[src/rtl/spi_serializer.sv]
// spi_serializer: transmit side of the SPI byte path.
// Bytes from the readback mux land in a one-entry holding register and are
// shifted out on poci MSB first, one bit per spi_clk. A byte already held when
// the current word's last bit completes is reloaded on that same edge, so
// consecutive words stream with no idle bit between them.
//
// Load handshake: a byte is taken on a rising edge of spi_clk where
// byte_valid && byte_ready. byte_ready is the inverse of the holding-register
// full flag. The producer keeps byte_in stable and byte_valid high until that
// edge. Loads are taken whatever the level of cs, so the next byte can be
// staged before the device is selected.
module spi_serializer #(
    parameter int DATA_W = 8
) (
    input  logic              spi_clk,
    input  logic              rstn,
    input  logic              cs,
    input  logic [DATA_W-1:0] byte_in,
    input  logic              byte_valid,
    output logic              byte_ready,
    output logic              poci,
    output logic              byte_done,
    output logic              underrun,
    output logic              o_dbg_state
);

    localparam int CNT_W = (DATA_W > 1) ? $clog2(DATA_W) : 1;
    localparam logic [CNT_W-1:0] LAST_BIT = CNT_W'(DATA_W - 1);

    typedef enum logic {
        ST_IDLE  = 1'b0,
        ST_SHIFT = 1'b1
    } state_t;

    state_t            r_state;
    logic [DATA_W-1:0] r_hold;
    logic              r_hold_full;
    logic [DATA_W-1:0] r_shift;
    logic [CNT_W-1:0]  r_bit_cnt;
    logic              r_byte_done;
    logic              r_underrun;

    logic w_load;
    logic w_last_bit;
    logic w_take;

    // A load needs an empty holding register, and a take needs a full one.
    // The two can therefore never fall on the same edge.
    assign w_load     = byte_valid && !r_hold_full;
    assign w_last_bit = (r_bit_cnt == LAST_BIT);
    assign w_take     = cs && r_hold_full &&
                        ((r_state == ST_IDLE) || ((r_state == ST_SHIFT) && w_last_bit));

    // Holding register. It keeps its contents through a cs abort and is lost only on rstn.
    always_ff @(posedge spi_clk) begin
        if (!rstn) begin
            r_hold      <= '0;
            r_hold_full <= 1'b0;
        end else if (w_load) begin
            r_hold      <= byte_in;
            r_hold_full <= 1'b1;
        end else if (w_take) begin
            r_hold_full <= 1'b0;
        end
    end

    // Shift FSM. It steps through the word's bits, reloads back to back, and
    // flags an underrun when no next word is waiting.
    always_ff @(posedge spi_clk) begin
        if (!rstn) begin
            r_state     <= ST_IDLE;
            r_shift     <= '0;
            r_bit_cnt   <= '0;
            r_byte_done <= 1'b0;
            r_underrun  <= 1'b0;
        end else if (!cs) begin
            r_state     <= ST_IDLE;
            r_shift     <= '0;
            r_bit_cnt   <= '0;
            r_byte_done <= 1'b0;
            r_underrun  <= 1'b0;
        end else begin
            r_byte_done <= 1'b0;
            case (r_state)
                ST_IDLE: begin
                    if (r_hold_full) begin
                        r_shift   <= r_hold;
                        r_bit_cnt <= '0;
                        r_state   <= ST_SHIFT;
                    end
                end
                ST_SHIFT: begin
                    if (w_last_bit) begin
                        r_byte_done <= 1'b1;
                        r_bit_cnt   <= '0;
                        if (r_hold_full) begin
                            r_shift <= r_hold;
                        end else begin
                            r_shift    <= '0;
                            r_state    <= ST_IDLE;
                            r_underrun <= 1'b1;
                        end
                    end else begin
                        r_shift   <= {r_shift[DATA_W-2:0], 1'b0};
                        r_bit_cnt <= r_bit_cnt + CNT_W'(1);
                    end
                end
                default: begin
                    r_state <= ST_IDLE;
                end
            endcase
        end
    end

    // poci is driven only from registers, so there is no input-to-pad path.
    assign byte_ready  = !r_hold_full;
    assign poci        = (r_state == ST_SHIFT) ? r_shift[DATA_W-1] : 1'b0;
    assign byte_done   = r_byte_done;
    assign underrun    = r_underrun;
    assign o_dbg_state = (r_state == ST_SHIFT);

endmodule

[config.mk]
export PLATFORM = asap7
export DESIGN_NAME = spi_serializer
export DESIGN_NICKNAME = d
export VERILOG_FILES = /design/src/rtl/spi_serializer.sv
export SDC_FILE = /design/constraint.sdc
export NUM_CORES = 1
export LEC_CHECK = 0
export ABC_AREA = 1
export ABC_CLOCK_PERIOD_IN_PS = 197
export BUFFER_PORTS_ARGS = -buffer_cell BUFx2_ASAP7_75t_R
export CAP_MARGIN = 5
export CORE_MARGIN = 1
export CORE_UTILIZATION = 51
export CORNER = TC
export DETAILED_ROUTE_END_ITERATION = 16
export PLACE_DENSITY = 0.76
export REMOVE_ABC_BUFFERS = 1
export SLEW_MARGIN = 20
export SYNTH_ARGS = -nofsm -noshare
export SYNTH_HDL_FRONTEND = slang
export SYNTH_SLANG_ARGS = --single-unit
[constraint.sdc]
# times in ps, capacitances in fF
create_clock -name spi_clk -period 197 [get_ports spi_clk]
set_input_delay 19.7 -clock spi_clk [delete_from_list [all_inputs] [get_ports spi_clk]]
set_output_delay 19.7 -clock spi_clk [all_outputs]
set_load 0.5 [all_outputs]
### Yosys cells after proc, flatten, opt, wreduce, memory -nomap -nowiden

Cells that the tools add are included.

| storage, ports and cells | value |
|---|---|
| bits in registers | 23 |
| input bits | 12 |
| output and inout port bits | 5 |
| word-level logic and storage cells | 36 |

| cells by class | value |
|---|---|
| add/subtract/negate cells | 1 |
| equal/unequal tests | 2 |
| multiplexer cells | 14 |
| bitwise operators | 2 |
| reduce and logical (&&, ||, !) cells | 10 |

Operators with widths:

| cell | number |
|---|---|
| $mux 8 | 3 |
| $pmux 8 s2 | 1 |
| $mux 1 | 6 |
| $mux 3 | 2 |
| $pmux 3 s2 | 1 |
| $reduce_and 3->1 | 2 |
| $logic_and 1x1->1 | 4 |
| $add 3x1->3 const B | 1 |
| $eq 3x3->1 const B | 1 |
| $ne 2x2->1 const B | 1 |
| $not 1->1 | 2 |
| $pmux 1 s2 | 1 |
| $reduce_and 2->1 | 1 |
| $reduce_bool 2->1 | 1 |
| $logic_not 1->1 | 1 |
| $logic_or 1x1->1 | 1 |

### Longest topological paths before layout

Gate-level depths: netlist of run 1.

| logic depth | value |
|---|---|
| depth in word-level cells | 6 |
| depth in mapped cells | 5 |

### Worst setup path after synthesis of run 1

OpenSTA, ideal clock, no wires.

| path | value |
|---|---|
| path kind | reg-to-reg |
| from | reg r_bit_cnt[0] |
| to | reg r_hold_full |
| library setup time | 20.8 ps |
| arrival | 176.7 ps |
| data required time | 176.2 ps |
| setup slack | -0.5 ps |
| stages on the path, launching flop included | 5 |
| path through | DFFHQNx1 > NOR2x2 > AOI21x1 > NOR2x1 > AOI21x1 |

| between the ends | value |
|---|---|
| longest elaborated chain between the ends | 5 |

Ends and longest elaborated chain:

| element | line | source |
|---|---|---|
| start, declared | 39 | `logic [CNT_W-1:0] r_bit_cnt;` |
| start signal, assigned | 105 | `r_bit_cnt <= r_bit_cnt + CNT_W'(1);` |
| $eq 3x3->1 | 50 | `assign w_last_bit = (r_bit_cnt == LAST_BIT);` |
| $logic_and 1x1->1 | 52 | `((r_state == ST_IDLE) \|\| ((r_state == ST_SHIFT) && w_last_bit));` |
| $logic_or 1x1->1 | 52 |  |
| $logic_and 1x1->1 | 51 | `assign w_take = cs && r_hold_full &&` |
| $reduce_bool 2->1 (no source line) | -- |  |
| end signal, assigned | 58 | `r_hold_full <= 1'b0;` |
| end signal, assigned | 61 | `r_hold_full <= 1'b1;` |
| end signal, assigned | 63 | `r_hold_full <= 1'b0;` |
| end, declared | 37 | `logic r_hold_full;` |

Every way passes these cells.
A chain may end at the register's enable or synchronous reset.

### Worst setup path in the final report of run 1

| path | value |
|---|---|
| from | reg r_state (netlist: o_dbg_state) |
| to | out o_dbg_state |

RTL lines:

| element | line | source |
|---|---|---|
| start, declared | 35 | `state_t r_state;` |
| start signal, assigned | 71 | `r_state <= ST_IDLE;` |
| start signal, assigned | 77 | `r_state <= ST_IDLE;` |
| start signal, assigned | 89 | `r_state <= ST_SHIFT;` |
| end, declared | 24 | `output logic o_dbg_state` |

No word-level cell between the ends.

==> metrics.log, run 1 <==
INFO  metric m4_wirelength = 20 µm
INFO  metric power_leakage = 18.24 nW
INFO  metric final.min_clock_period = 195.5 ps
INFO  metric floorplan.initialDensity = 0.5471
INFO  metric finalSetupViolations = 0
INFO  metric final_layout_size_suffix_gt1_frac = 0.3110
INFO  metric worstPathRequired = 177 ps
INFO  metric port-buffer-count = 16
INFO  metric yosysMostFrequentCell = DFFHQNx1_ASAP7_75t_R
INFO  metric worstPathArrival = 176 ps
INFO  metric timing.max_slew.rel_slack = 0.8427
INFO  metric cts.root.buffer_cell = BUFx2_ASAP7_75t_R
INFO  metric synth.top_cells.by_area = DFFHQNx1_ASAP7_75t_R, AOI21x1_ASAP7_75t_R, OAI21x1_ASAP7_75t_R
INFO  metric layout.core_utilization = 0.6829
INFO  metric cell_area_after_layout = 20.91 µm²
INFO  metric netlist-cell-type-count = 21
INFO  metric r2r.worst_path.cells = 5
INFO  metric layout_skew = 5.582 ps
INFO  metric fin_cells = 204
INFO  metric hp-class = input port to register
INFO  metric placement.cell_area = 19.77 µm²
INFO  metric layout.nets = 177
INFO  metric grt_pass1_wl = 477 µm
INFO  metric crit_end = o_dbg_state
INFO  metric maximum_fanout_along_the_worst_path = 4
INFO  metric nFillCells = 162
INFO  metric worst_slew_pin_slew = 50.34 ps
INFO  metric routed-via-count = 1168
INFO  metric gr-total-overflow = 0
INFO  metric final_max_slew_viol_count = 0
INFO  metric r2r_setup_slack = 4 ps
INFO  metric fraction_of_the_yosys_area_taken_by_sequential_cells = 0.4003
INFO  metric finalHoldViolations = 0
INFO  metric clk_path_buf_depth = 2
INFO  metric outcome = finished clean
INFO  metric m3_wirelength = 142 µm
INFO  metric die_w = 7.731 µm
INFO  metric maxUsedRoutingLayer = M5
INFO  metric reg2reg_start = r_hold_full$_SDFFE_PN0P_
INFO  metric regToRegEndpoint = r_hold[3]$_SDFFE_PN0P_
INFO  metric htreeDepth = 1
INFO  metric dr.first_iter.drc_count = 14
INFO  metric drt-wirelength-per-cell = 1.377 µm
INFO  metric drcViolationCount = 0
INFO  metric grt_use_total = 0.06238
INFO  metric ant_nets = 0
INFO  metric clock-sinks = 23
INFO  metric tritoncts = built
INFO  metric timing.fmax = 5.114 GHz
INFO  metric yosys_warnings = 1
INFO  metric coreArea = 30.62 µm²
INFO  metric row_count = 20
INFO  metric yosys-top-cells-count = DFFHQNx1_ASAP7_75t_R, AOI21x1_ASAP7_75t_R, OAI21x1_ASAP7_75t_R
INFO  metric cap_viol_max_count = 0
INFO  metric synth_area = 16.75 µm²
INFO  metric largest_net_degree_at_the_start_of_global_routing = 17
INFO  metric pwr_total = 0.2633 mW
INFO  metric diodes = 0
INFO  metric insertion_delay = 50 ps
INFO  metric postSynth.asyncResetShare = 0
INFO  metric timing.hold.ws = 2.948 ps
INFO  metric setup_tns = 0 ps
INFO  metric fp.dieArea = 59.77 µm²
INFO  metric crit_path_start = o_dbg_state$_SDFF_PN0_
INFO  metric synth_top_area_frac = 0.4003
INFO  metric detail_route.wirelength = 281 µm
INFO  metric path_clk_slew = 41 ps
INFO  metric pre_cts_ws = 14.45 ps
INFO  metric worst_setup_path_start_kind = register
INFO  metric dominantRegCellSynth = DFFHQNx1_ASAP7_75t_R
INFO  metric io-pin-count = 17
INFO  metric syn_inst = 128
INFO  metric criticalPathCategory = register to primary output
INFO  metric worstSetupEndpointType = primary output
INFO  metric cts_inserted_buffers = 3
INFO  metric dp_hpwl = 209.2 µm
INFO  metric placed_cells_incl_taps = 191
INFO  metric post_layout_worst_setup_margin = 1.469 ps
INFO  metric first_pass_iters = 2
INFO  metric rsz0062_at_grt = yes
INFO  metric die_h = 7.731 µm
INFO  metric ys_seq_elements = 23
INFO  metric gp_congestion = 0.5193
INFO  metric via_count_of_the_first_global_routing_pass = 1129
INFO  metric power_density = 12590 nW/µm²
INFO  metric irDropWorstVdd = 6178 µV
INFO  metric netlist.top_cell.by_area = DFFHQNx1_ASAP7_75t_R
INFO  metric route.layer.m2.wl = 109 µm
INFO  metric vias_per_cell = 5.725
INFO  metric synthesis.area_per_instance = 0.1309 µm²
INFO  metric synthToLayoutAreaGrowth = 24.81%
INFO  metric final.period_utilization = 0.9925
[worst max-delay path: stages, from the launching register on]
cell and delay [ps]:
DFFHQNx1_ASAP7_75t_R 72, BUFx3_ASAP7_75t_R 30, INVx3_ASAP7_75t_R 8, BUFx3_ASAP7_75t_R 15
[what timing repair did]
action,4_1_cts,5_1_grt
resized for setup,3,2
hold buffers,3,0
setup buffers,5,1
endpoints found under the hold margin,1,0
endpoints found under the setup margin,2,3
[cell families (layout without fill, tap and decap cells)]
logic type             after synthesis  count (layout)  synth area share
AOI/OAI and AO/OA                   40              40            0.2768
buffers and inverters               21              57           0.07659
and+or+nand+nor                     44              44            0.2463
DFF                                 23              23            0.4003
[sequential cells by signal, indices dropped and copies added (netlist names)]
signal       flops
r_bit_cnt        3
underrun         1
o_dbg_state      1
r_hold_full      1
byte_done        1
r_shift          8
r_hold           8
[cell type report]
cell class	instances	area (µm²)	share of cell area
tap	40	1.166	0.05579
multi-input combinational	84	8.763	0.4191
inverter	15	0.7290	0.03487
timing repair buffer	38	3.251	0.1555
sequential	23	6.707	0.3208
clock buffer	4	0.2916	0.01395
[worst min-delay path by stage]
| stage | start | end | slack [ps] | cells after the start |
|---|---|---|---|---|
| final | byte_valid | r_hold_full$_SDFFE_PN0P_ | 3 | 4 |
| after global routing | byte_valid | r_hold_full$_SDFFE_PN0P_ | 3 | 4 |
| after CTS | byte_valid | r_hold_full$_SDFFE_PN0P_ | 3 | 4 |
| after detailed placement | cs | r_hold_full$_SDFFE_PN0P_ | 34 | 2 |
| after global placement | cs | r_hold_full$_SDFFE_PN0P_ | 34 | 2 |
| after floorplan | cs | r_hold_full$_SDFFE_PN0P_ | 16 | 1 |
[where the power goes]
| group | leakage, nW | total [mW] | internal (mW) | switching [mW] |
|---|---|---|---|---|
| sequential | 5.11 | 0.149 | 0.144 | 0.00531 |
| combinational | 12.9 | 0.0511 | 0.0232 | 0.0279 |
| clock | 0.273 | 0.0627 | 0.0208 | 0.0419 |
[routing by layer]
metal  vias to the layer above  track usage
M7                           -            0
M6                           0            0
M5                           0      0.02146
M4                          12      0.02523
M3                          47       0.1225
M2                         613       0.1360
M1                         496            -
[placed cells by master, fill, tap and decap left out]
master,synthesis,layout
DFFHQNx1_ASAP7_75t_R,23,23
BUFx2_ASAP7_75t_R,1,21
AOI21x1_ASAP7_75t_R,19,19
OAI21x1_ASAP7_75t_R,18,18
BUFx3_ASAP7_75t_R,3,18
NOR2x1_ASAP7_75t_R,17,17
INVx1_ASAP7_75t_R,12,12
AND3x1_ASAP7_75t_R,9,9
OR3x1_ASAP7_75t_R,8,8
NAND2x1_ASAP7_75t_R,4,4
BUFx6f_ASAP7_75t_R,0,3
INVx3_ASAP7_75t_R,1,2
OA21x2_ASAP7_75t_R,2,2
NAND2x2_ASAP7_75t_R,1,1
NOR2x2_ASAP7_75t_R,1,1
AND2x2_ASAP7_75t_R,1,1
NOR3x1_ASAP7_75t_R,1,1
NAND3x1_ASAP7_75t_R,1,1
INVx2_ASAP7_75t_R,2,1
AND4x1_ASAP7_75t_R,1,1
OA211x2_ASAP7_75t_R,1,1
No activity file was read; power rests on OpenSTA's default activity.
==> run 2: changes to the inputs <==
--- a/config.mk
+++ b/config.mk
@@ -9,11 +9,13 @@
 export ABC_CLOCK_PERIOD_IN_PS = 197
 export BUFFER_PORTS_ARGS = -buffer_cell BUFx2_ASAP7_75t_R
 export CAP_MARGIN = 5
-export CORE_MARGIN = 1
-export CORE_UTILIZATION = 51
+export CELL_PAD_IN_SITES_DETAIL_PLACEMENT = 0
+export CELL_PAD_IN_SITES_GLOBAL_PLACEMENT = 2
+export CORE_MARGIN = 3
+export CORE_UTILIZATION = 33
 export CORNER = TC
 export DETAILED_ROUTE_END_ITERATION = 16
-export PLACE_DENSITY = 0.76
+export PLACE_DENSITY_LB_ADDON = 0.1
 export REMOVE_ABC_BUFFERS = 1
 export SLEW_MARGIN = 20
 export SYNTH_ARGS = -nofsm -noshare
==> run 2 against run 1 <==
Count of clock-buffer cells in the layout unchanged. Sequential power is essentially flat. Wire length grew 6.8%. Sequential share of layout area decreased by 0.91 points. Final cell count up 6.4%. Largest power group unchanged.
==> metrics.log, run 2 (synthesis gave the netlist of run 1 again) <==
INFO  metric finalHoldViolations = 0 (unchanged)
INFO  metric worstPathArrival = 171 ps (-5 ps)
INFO  metric leading_cell_type_in_the_layout_fill_and_taps_excluded = DFFHQNx1_ASAP7_75t_R
INFO  metric nFillCells = 258 (+59%)
INFO  metric fin_cells = 217 (+6.4%)
INFO  metric largest_net_degree_at_the_start_of_global_routing = 17 (unchanged)
INFO  metric io-pin-count = 17 (unchanged)
INFO  metric fp.dieArea = 172.2 µm² (+190%)
INFO  metric drcViolationCount = 0 (unchanged)
INFO  metric maximum_fanout_along_the_worst_path = 4 (unchanged)
INFO  metric drt-wirelength-per-cell = 1.382 µm (+0.37%)
INFO  metric coreArea = 47.75 µm² (+56%)
INFO  metric worstPathRequired = 177 ps (about the same)
INFO  metric power_leakage = 18.93 nW (+3.8%)
INFO  metric hp-class = input port to register
INFO  metric critical_path.n_buffers_inverters = 3 (unchanged)
INFO  metric diodes = 0 (unchanged)
INFO  metric grt_use_total = 0.02180 (-0.04058)
INFO  metric top_regs = r_hold x8, r_shift x8, r_bit_cnt x3
INFO  metric clk_path_buf_depth = 2 (unchanged)
INFO  metric row_count = 25 (+25%)
INFO  metric power_switching_share = 0.2813 (-0.003858)
INFO  metric final_layout_size_suffix_gt1_frac = 0.3234 (+0.01238)
INFO  metric dp_hpwl = 249.5 µm (+19%)
INFO  metric cts_inserted_buffers = 3 (unchanged)
INFO  metric p_seq_frac = 0.567 (about the same)
INFO  metric htreeDepth = 1 (unchanged)
INFO  metric die_h = 13.12 µm (+70%)
INFO  metric tritoncts = built
INFO  metric crit_path_start = o_dbg_state$_SDFF_PN0_
INFO  metric vias_per_cell = 5.051 (-12%)
INFO  metric irDropWorstVdd = 2792 µV (-55%)
INFO  metric floorplan.initialDensity = 0.3508 (-0.1963)
INFO  metric final.period_utilization = 0.9663 (-0.02624)
INFO  metric path_clk_slew = 38 ps (-3 ps)
INFO  metric critical-path-top-delay-family = flip-flops
INFO  metric path_common_cell = BUFx3_ASAP7_75t_R
INFO  metric cts.root.buffer_cell = BUFx2_ASAP7_75t_R
INFO  metric clkPwrFrac = 0.236 (-0.002)
INFO  metric ant_nets = 0 (unchanged)
INFO  metric power_switching = 0.07413 mW (-1.3%)
INFO  metric timing.hold.ws = 3.448 ps (+0.5008 ps)
INFO  metric gp_congestion = 0.4872 (-6.2%)
INFO  metric worstSetupEndpointType = primary output
INFO  metric pre_cts_ws = 15.09 ps (+0.6479 ps)
INFO  metric final.min_clock_period = 190.4 ps (-5.169 ps)
INFO  metric worst_slew_pin_slew = 49.67 ps (-0.6653 ps)
INFO  metric rsz0062_at_grt = yes
INFO  metric timing.max_slew.rel_slack = 0.8448 (+0.002079)
INFO  metric first_pass_iters = 2 (unchanged)
INFO  metric detail_route.wirelength = 300 µm (+6.8%)
INFO  metric layout.nets = 180 (+1.7%)
INFO  metric outcome = finished clean
INFO  metric die_w = 13.12 µm (+70%)
INFO  metric reg2reg_start = r_hold_full$_SDFFE_PN0P_
INFO  metric crit_path_max_incr_delay = 68 ps (-5 ps)
INFO  metric mostFrequentLayoutCells = DFFHQNx1_ASAP7_75t_R, BUFx2_ASAP7_75t_R, BUFx3_ASAP7_75t_R, AOI21x1_ASAP7_75t_R, OAI21x1_ASAP7_75t_R
INFO  metric timing.fmax = 5.253 GHz (+2.7%)
INFO  metric insertion_delay = 49 ps (about the same)
INFO  metric power_density = 12240 nW/µm² (-2.8%)
INFO  metric gr-total-overflow = 0 (unchanged)
INFO  metric placed_cells_incl_taps = 200 (+4.7%)
INFO  metric cell_internal_pwr = 0.1894 mW (+0.61%)
INFO  metric port-buffer-count = 16 (unchanged)
INFO  metric cap_viol_max_count = 0 (unchanged)
INFO  metric finalSetupViolations = 0 (unchanged)
INFO  metric timing.critical_path.cells = BUFx3 -> INVx3 -> BUFx3
INFO  metric final_max_slew_viol_count = 0 (unchanged)
INFO  metric crit_path_top_delay_cell = DFFHQNx1_ASAP7_75t_R
INFO  metric clock-sinks = 23 (unchanged)
INFO  metric worst_setup_path_start_kind = register
INFO  metric criticalPathCategory = register to primary output
INFO  metric post_layout_worst_setup_margin = 6.638 ps (+5.169 ps)
INFO  metric grt_pass1_wl = 494 µm (+3.6%)
INFO  metric layout_skew = 4.743 ps (-0.8387 ps)
INFO  metric via_count_of_the_first_global_routing_pass = 1032 (-8.6%)
INFO  metric routed-via-count = 1096 (-6.2%)
INFO  metric power.combinational.fraction = 0.198 (+0.004)
INFO  metric hold_path_startpoint = byte_valid
INFO  metric dr.first_iter.drc_count = 29 (+15)
INFO  metric synthToLayoutAreaGrowth = 28.46%
==> run 2: changes by cell type in the layout (fill, tap and decap cells not counted) <==
cell                change
BUFx3_ASAP7_75t_R       +2
BUFx6f_ASAP7_75t_R      +1
==> run 2: worst paths after layout <==
check	end	slack (ps)	cells past startpoint
worst max register to register	r_hold[7]$_SDFFE_PN0P_	12	5
worst min register to register	underrun$_SDFFE_PN0P_	52	1
worst max-delay path	o_dbg_state	7	3
worst min-delay path	r_hold_full$_SDFFE_PN0P_	3	4
==> run 2: layer usage <==
metal,routed length [µm],vias up,global-route usage,part of all wire
M1,-,502,-,-
M5,8,0,0.007543,0.027
M6,0,0,0,0
M3,126,32,0.03656,0.42
M2,122,554,0.04456,0.41
M7,0,-,0,0
M4,43,8,0.01888,0.14
==> run 2: final cells by class <==
cell class | instances | area (µm²) | area share
Sequential cell | 23 | 6.707 | 0.3117
Tap cell | 50 | 1.458 | 0.06775
Multi-Input combinational cell | 84 | 8.763 | 0.4072
Inverter | 15 | 0.7290 | 0.03388
Timing Repair Buffer | 41 | 3.572 | 0.1660
Clock buffer | 4 | 0.2916 | 0.01355
==> run 2: what timing repair did <==
item,CTS,global route
gates resized for setup,3,5
hold buffers,3,0
setup buffers,3,7
endpoints found under the hold margin,1,0
pin swaps,0,0
endpoints found under the setup margin,3,3
==> run 2: stage by stage <==
stage / setup TNS, ps / util / area, µm² / power [mW]
floorplan: -880.1 / - / 16.18 / 0.1872
global placement: 0 / 0.4183 / 19.97 / 0.2016
detailed placement: 0 / 0.4183 / 19.97 / 0.2019
CTS: -5.730 / 0.4360 / 20.82 / 0.2630
global route: -0.06058 / 0.4507 / 21.52 / 0.2721
finish: 0 / 0.4507 / 21.52 / 0.2635
==> run 2: power by group through the flow <==
stage                     combinational, mW  clock (mW)  sequential (mW)
after detailed placement             0.0456           0            0.156
after floorplan                      0.0280           0            0.159
after global placement               0.0454           0            0.156
after CTS                            0.0494      0.0644            0.149
final                                0.0521      0.0621            0.149
after global routing                 0.0552      0.0672            0.150
==> run 2: tightest hold or removal path, delay by kind of cell <==
family	cells	cell delay [ps]
buffers and inverters	2	33
AO/OA/AOI/OAI	2	19
==> run 3: changes to the inputs <==
--- a/config.mk
+++ b/config.mk
@@ -5,7 +5,7 @@
 export SDC_FILE = /design/constraint.sdc
 export NUM_CORES = 1
 export LEC_CHECK = 0
-export ABC_AREA = 1
+export ABC_AREA = 0
 export ABC_CLOCK_PERIOD_IN_PS = 197
 export BUFFER_PORTS_ARGS = -buffer_cell BUFx2_ASAP7_75t_R
 export CAP_MARGIN = 5
==> run 3 against run 2 <==
Non-clock buffer count fell by 5. Utilization fell by 1.3 points. Hold slack improved by 1.5 ps. Sequential power barely moved. Largest cell class unchanged. Power rose by 3.5%. Clock skew fell by 0.83 ps. Flip-flop and latch count did not move. Combinational power fell by 22%. Die area fell by 5.9%. Critical path type unchanged.
==> metrics.log, run 3 <==
INFO  metric cell_internal_pwr = 0.2036 mW (+7.6%)
INFO  metric die_w = 12.73 µm (-3.0%)
INFO  metric crit_path_top_delay_cell = DFFHQNx2_ASAP7_75t_R
INFO  metric crit_path_max_incr_delay = 75 ps (+8 ps)
INFO  metric hp-class = input port to register
INFO  metric layout_skew = 3.911 ps (-0.8323 ps)
INFO  metric ant_nets = 0 (unchanged)
INFO  metric regArea = 6.736 µm² (+0.43%)
INFO  metric detail_route.wirelength = 308 µm (+2.7%)
INFO  metric final.period_utilization = 0.9856 (+0.01926)
INFO  metric m4_wirelength = 25 µm (-42%)
INFO  metric postSynth.asyncResetShare = 0 (unchanged)
INFO  metric layout.nets = 152 (-16%)
INFO  metric clock-sinks = 23 (unchanged)
INFO  metric cap_viol_max_count = 0 (unchanged)
INFO  metric gp_congestion = 0.4800 (-1.5%)
INFO  metric mostFrequentLayoutCells = BUFx2_ASAP7_75t_R, DFFHQNx1_ASAP7_75t_R, OA211x2_ASAP7_75t_R, INVx1_ASAP7_75t_R, BUFx3_ASAP7_75t_R
INFO  metric drt-wirelength-per-cell = 1.647 µm (+19%)
INFO  metric insertion_delay = 48 ps (about the same)
INFO  metric io-pin-count = 17 (unchanged)
INFO  metric power_switching_share = 0.2535 (-0.02781)
INFO  metric cts_inserted_buffers = 3 (unchanged)
INFO  metric syn_inst = 105 (-18%)
INFO  metric synth_area = 14.96 µm² (-11%)
INFO  metric diodes = 0 (unchanged)
INFO  metric pwr_total = 0.2728 mW (+3.5%)
INFO  metric finalSetupViolations = 0 (unchanged)
INFO  metric crit_path_start = o_dbg_state$_SDFF_PN0_
INFO  metric yosys-top-cells-count = DFFHQNx1_ASAP7_75t_R, OA211x2_ASAP7_75t_R, INVx1_ASAP7_75t_R
INFO  metric final_layout_size_suffix_gt1_frac = 0.5252 (+0.2018)
INFO  metric via_count_of_the_first_global_routing_pass = 948 (-8.1%)
INFO  metric worst_setup_path_start_kind = register
INFO  metric critical_path.n_buffers_inverters = 2 (-1)
INFO  metric row_count = 24 (-4.0%)
INFO  metric largest_net_degree_at_the_start_of_global_routing = 17 (unchanged)
INFO  metric cts.root.buffer_cell = BUFx2_ASAP7_75t_R
INFO  metric power_leakage = 17.03 nW (-10%)
INFO  metric netlist.top_cell.by_area = DFFHQNx1_ASAP7_75t_R
INFO  metric grt_use_total = 0.02333 (+0.001527)
INFO  metric r2r.worst_path.cells = 4 (-1)
INFO  metric worst_slew_pin_slew = 73.05 ps (+23.38 ps)
INFO  metric route.layer.m2.wl = 129 µm (+5.7%)
INFO  metric criticalPathCategory = register to primary output
INFO  metric critical-path-top-delay-family = flip-flops
INFO  metric synth_top_area_frac = 0.4483 (+0.04799)
INFO  metric path_clk_slew = 40 ps (+2 ps)
INFO  metric coreArea = 43.39 µm² (-9.1%)
INFO  metric dr.first_iter.drc_count = 27 (-6.9%)
INFO  metric vias_per_cell = 5.540 (+9.7%)
INFO  metric clk_path_buf_depth = 2 (unchanged)
INFO  metric die_h = 12.73 µm (-3.0%)
INFO  metric yosysMostFrequentCell = DFFHQNx1_ASAP7_75t_R
INFO  metric worstSetupEndpointType = primary output
INFO  metric finalHoldViolations = 0 (unchanged)
INFO  metric m3_wirelength = 135 µm (+7.1%)
INFO  metric area_of_combinational_cells_with_multiple_inputs = 7.028 µm² (-20%)
INFO  metric tritoncts = built
INFO  metric gr-total-overflow = 0 (unchanged)
INFO  metric crit_end = poci
INFO  metric timing.critical_path.cells = BUFx6f -> NOR2x1 -> BUFx3
INFO  metric yosys_warnings = 1 (unchanged)
INFO  metric worstPathRequired = 177 ps (about the same)
INFO  metric top_regs = r_hold x8, r_shift x8, r_bit_cnt x3
INFO  metric routed-via-count = 1036 (-5.5%)
INFO  metric irDropWorstVdd = 3388 µV (+21%)
INFO  metric power.combinational.fraction = 0.149 (-0.049)
INFO  metric power_density = 14350 nW/µm² (+17%)
INFO  metric outcome = finished clean
INFO  metric leading_cell_type_in_the_layout_fill_and_taps_excluded = BUFx2_ASAP7_75t_R
INFO  metric power_switching = 0.06917 mW (-6.7%)
INFO  metric ys_seq_elements = 23 (unchanged)
INFO  metric nFillCells = 246 (-4.7%)
INFO  metric regToRegEndpoint = r_shift[5]$_SDFFE_PN0P_
INFO  metric clkPwrFrac = 0.293 (+0.057)
INFO  metric worstPathArrival = 174 ps (+4 ps)
INFO  metric netlist-cell-type-count = 18 (-14%)
INFO  metric floorplan.initialDensity = 0.3448 (-0.006078)
INFO  metric fp.dieArea = 162.1 µm² (-5.9%)
INFO  metric maximum_fanout_along_the_worst_path = 4 (unchanged)
INFO  metric timing.critical_path.depth = 3 (unchanged)
INFO  metric synth.top_cells.by_area = DFFHQNx1_ASAP7_75t_R, OA211x2_ASAP7_75t_R, OAI22x1_ASAP7_75t_R
INFO  metric p_seq_frac = 0.557 (-0.010)
INFO  metric r2r_setup_slack = 4 ps (-7 ps)
INFO  metric timing.hold.ws = 4.915 ps (+1.467 ps)
INFO  metric final_max_slew_viol_count = 0 (unchanged)
INFO  metric grt_pass1_wl = 482 µm (-2.4%)
INFO  metric timing.max_slew.rel_slack = 0.7717 (-0.07305)
INFO  metric htreeDepth = 1 (unchanged)
INFO  metric synthToLayoutAreaGrowth = 27.10%
INFO  metric reg2reg_start = o_dbg_state$_SDFF_PN0_
INFO  metric fraction_of_the_yosys_area_taken_by_sequential_cells = 0.4483 (+0.04799)
INFO  metric dp_hpwl = 229.1 µm (-8.2%)
INFO  metric timing.fmax = 5.150 GHz (-2.0%)
INFO  metric first_pass_iters = 3 (+1)
INFO  metric rsz0062_at_grt = yes
INFO  metric final.min_clock_period = 194.2 ps (+3.795 ps)
INFO  metric dominantRegCellSynth = DFFHQNx1_ASAP7_75t_R
INFO  metric synthesis.area_per_instance = 0.1425 µm² (+8.9%)
INFO  metric drcViolationCount = 0 (unchanged)
INFO  metric port-buffer-count = 16 (unchanged)
==> run 3: cell count changes after synthesis, moves of 6 or more <==
cell                 change
AOI21x1_ASAP7_75t_R     -19
OAI22x1_ASAP7_75t_R      +8
OAI21x1_ASAP7_75t_R     -18
OA211x2_ASAP7_75t_R     +15
AND3x1_ASAP7_75t_R       -6
NOR2x1_ASAP7_75t_R      -13
OA21x2_ASAP7_75t_R       +6
==> run 3: power by group through the flow <==
stage	Combinational [mW]	Clock, mW	Sequential (mW)
6_report	0.0408	0.0800	0.152
4_1_cts	0.0412	0.0820	0.152
3_5_place_dp	0.0362	0	0.159
3_3_place_gp	0.0357	0	0.159
2_1_floorplan	0.0235	0	0.160
5_1_grt	0.0431	0.0856	0.153
==> run 3: how the worst min path moves through the flow <==
stage	cells past startpoint	slack, ps	start	to
after floorplan	2	35	cs	r_hold_full$_SDFFE_PN0P_
after global placement	3	53	cs	r_hold_full$_SDFFE_PN0P_
after detailed placement	3	54	cs	r_hold_full$_SDFFE_PN0P_
after CTS	3	2	byte_valid	r_hold_full$_SDFFE_PN0P_
after global routing	3	4	byte_valid	r_hold_full$_SDFFE_PN0P_
final	3	5	byte_valid	r_hold_full$_SDFFE_PN0P_
==> run 3: cells by family (layout without fill, tap and decap cells) <==
family	Yosys count	after routing	share of synthesized area
DFF	23	23	0.4483
AOI/OAI and AO/OA	32	32	0.2573
buffers and inverters	19	53	0.08187
and+or+nand+nor	30	30	0.2018
xor gates and xnor gates	1	1	0.01072
==> run 3: what timing repair did <==
action                                  in CTS  in global routing
endpoints found under the setup margin       2                 11
resized for setup                            4                  1
hold buffers                                 9                  0
hold endpoints to repair                     9                  0
setup buffers                                3                  0
pin swaps                                    0                  2
==> run 3: worst reg2reg max path: cells and delay by family, from the launching register on <==
kind | cells | stage delay [ps]
DFF | 1 | 75
and+or+nand+nor | 1 | 35
AOI/OAI and AO/OA | 2 | 54
buffers and inverters | 1 | 30
==> run 3: per-layer routing <==
layer | global-route usage | vias up | share of wire
M1 | - | 430 | -
M2 | 0.05089 | 561 | 0.42
M3 | 0.04039 | 33 | 0.44
M4 | 0.01262 | 12 | 0.081
M5 | 0.01062 | 0 | 0.058
M6 | 0 | 0 | 0
M7 | 0 | - | 0
==> run 3: layout make-up <==
| type | count | share of cell area |
|---|---|---|
| sequential | 23 | 0.3543 |
| timing repair buffer | 36 | 0.1503 |
| tap | 48 | 0.07362 |
| clock buffer | 4 | 0.02224 |
| multi-input combinational | 63 | 0.3696 |
| inverter | 13 | 0.02991 |
==> run 3: per-stage QoR <==
step / area (µm²) / instances / util / setup TNS [ps] / setup WS (ps)
6_report: 19.01 / 187 / 0.4382 / 0 / 2.843
5_1_grt: 19.01 / 187 / 0.4382 / -6.411 / -3.891
4_1_cts: 19.00 / 187 / 0.4378 / 0 / 0.7647
3_5_place_dp: 17.57 / 171 / 0.4049 / 0 / 4.738
3_3_place_gp: 17.57 / 171 / 0.4049 / 0 / 5.485
2_1_floorplan: 14.30 / 99 / - / -446.3 / -26.48
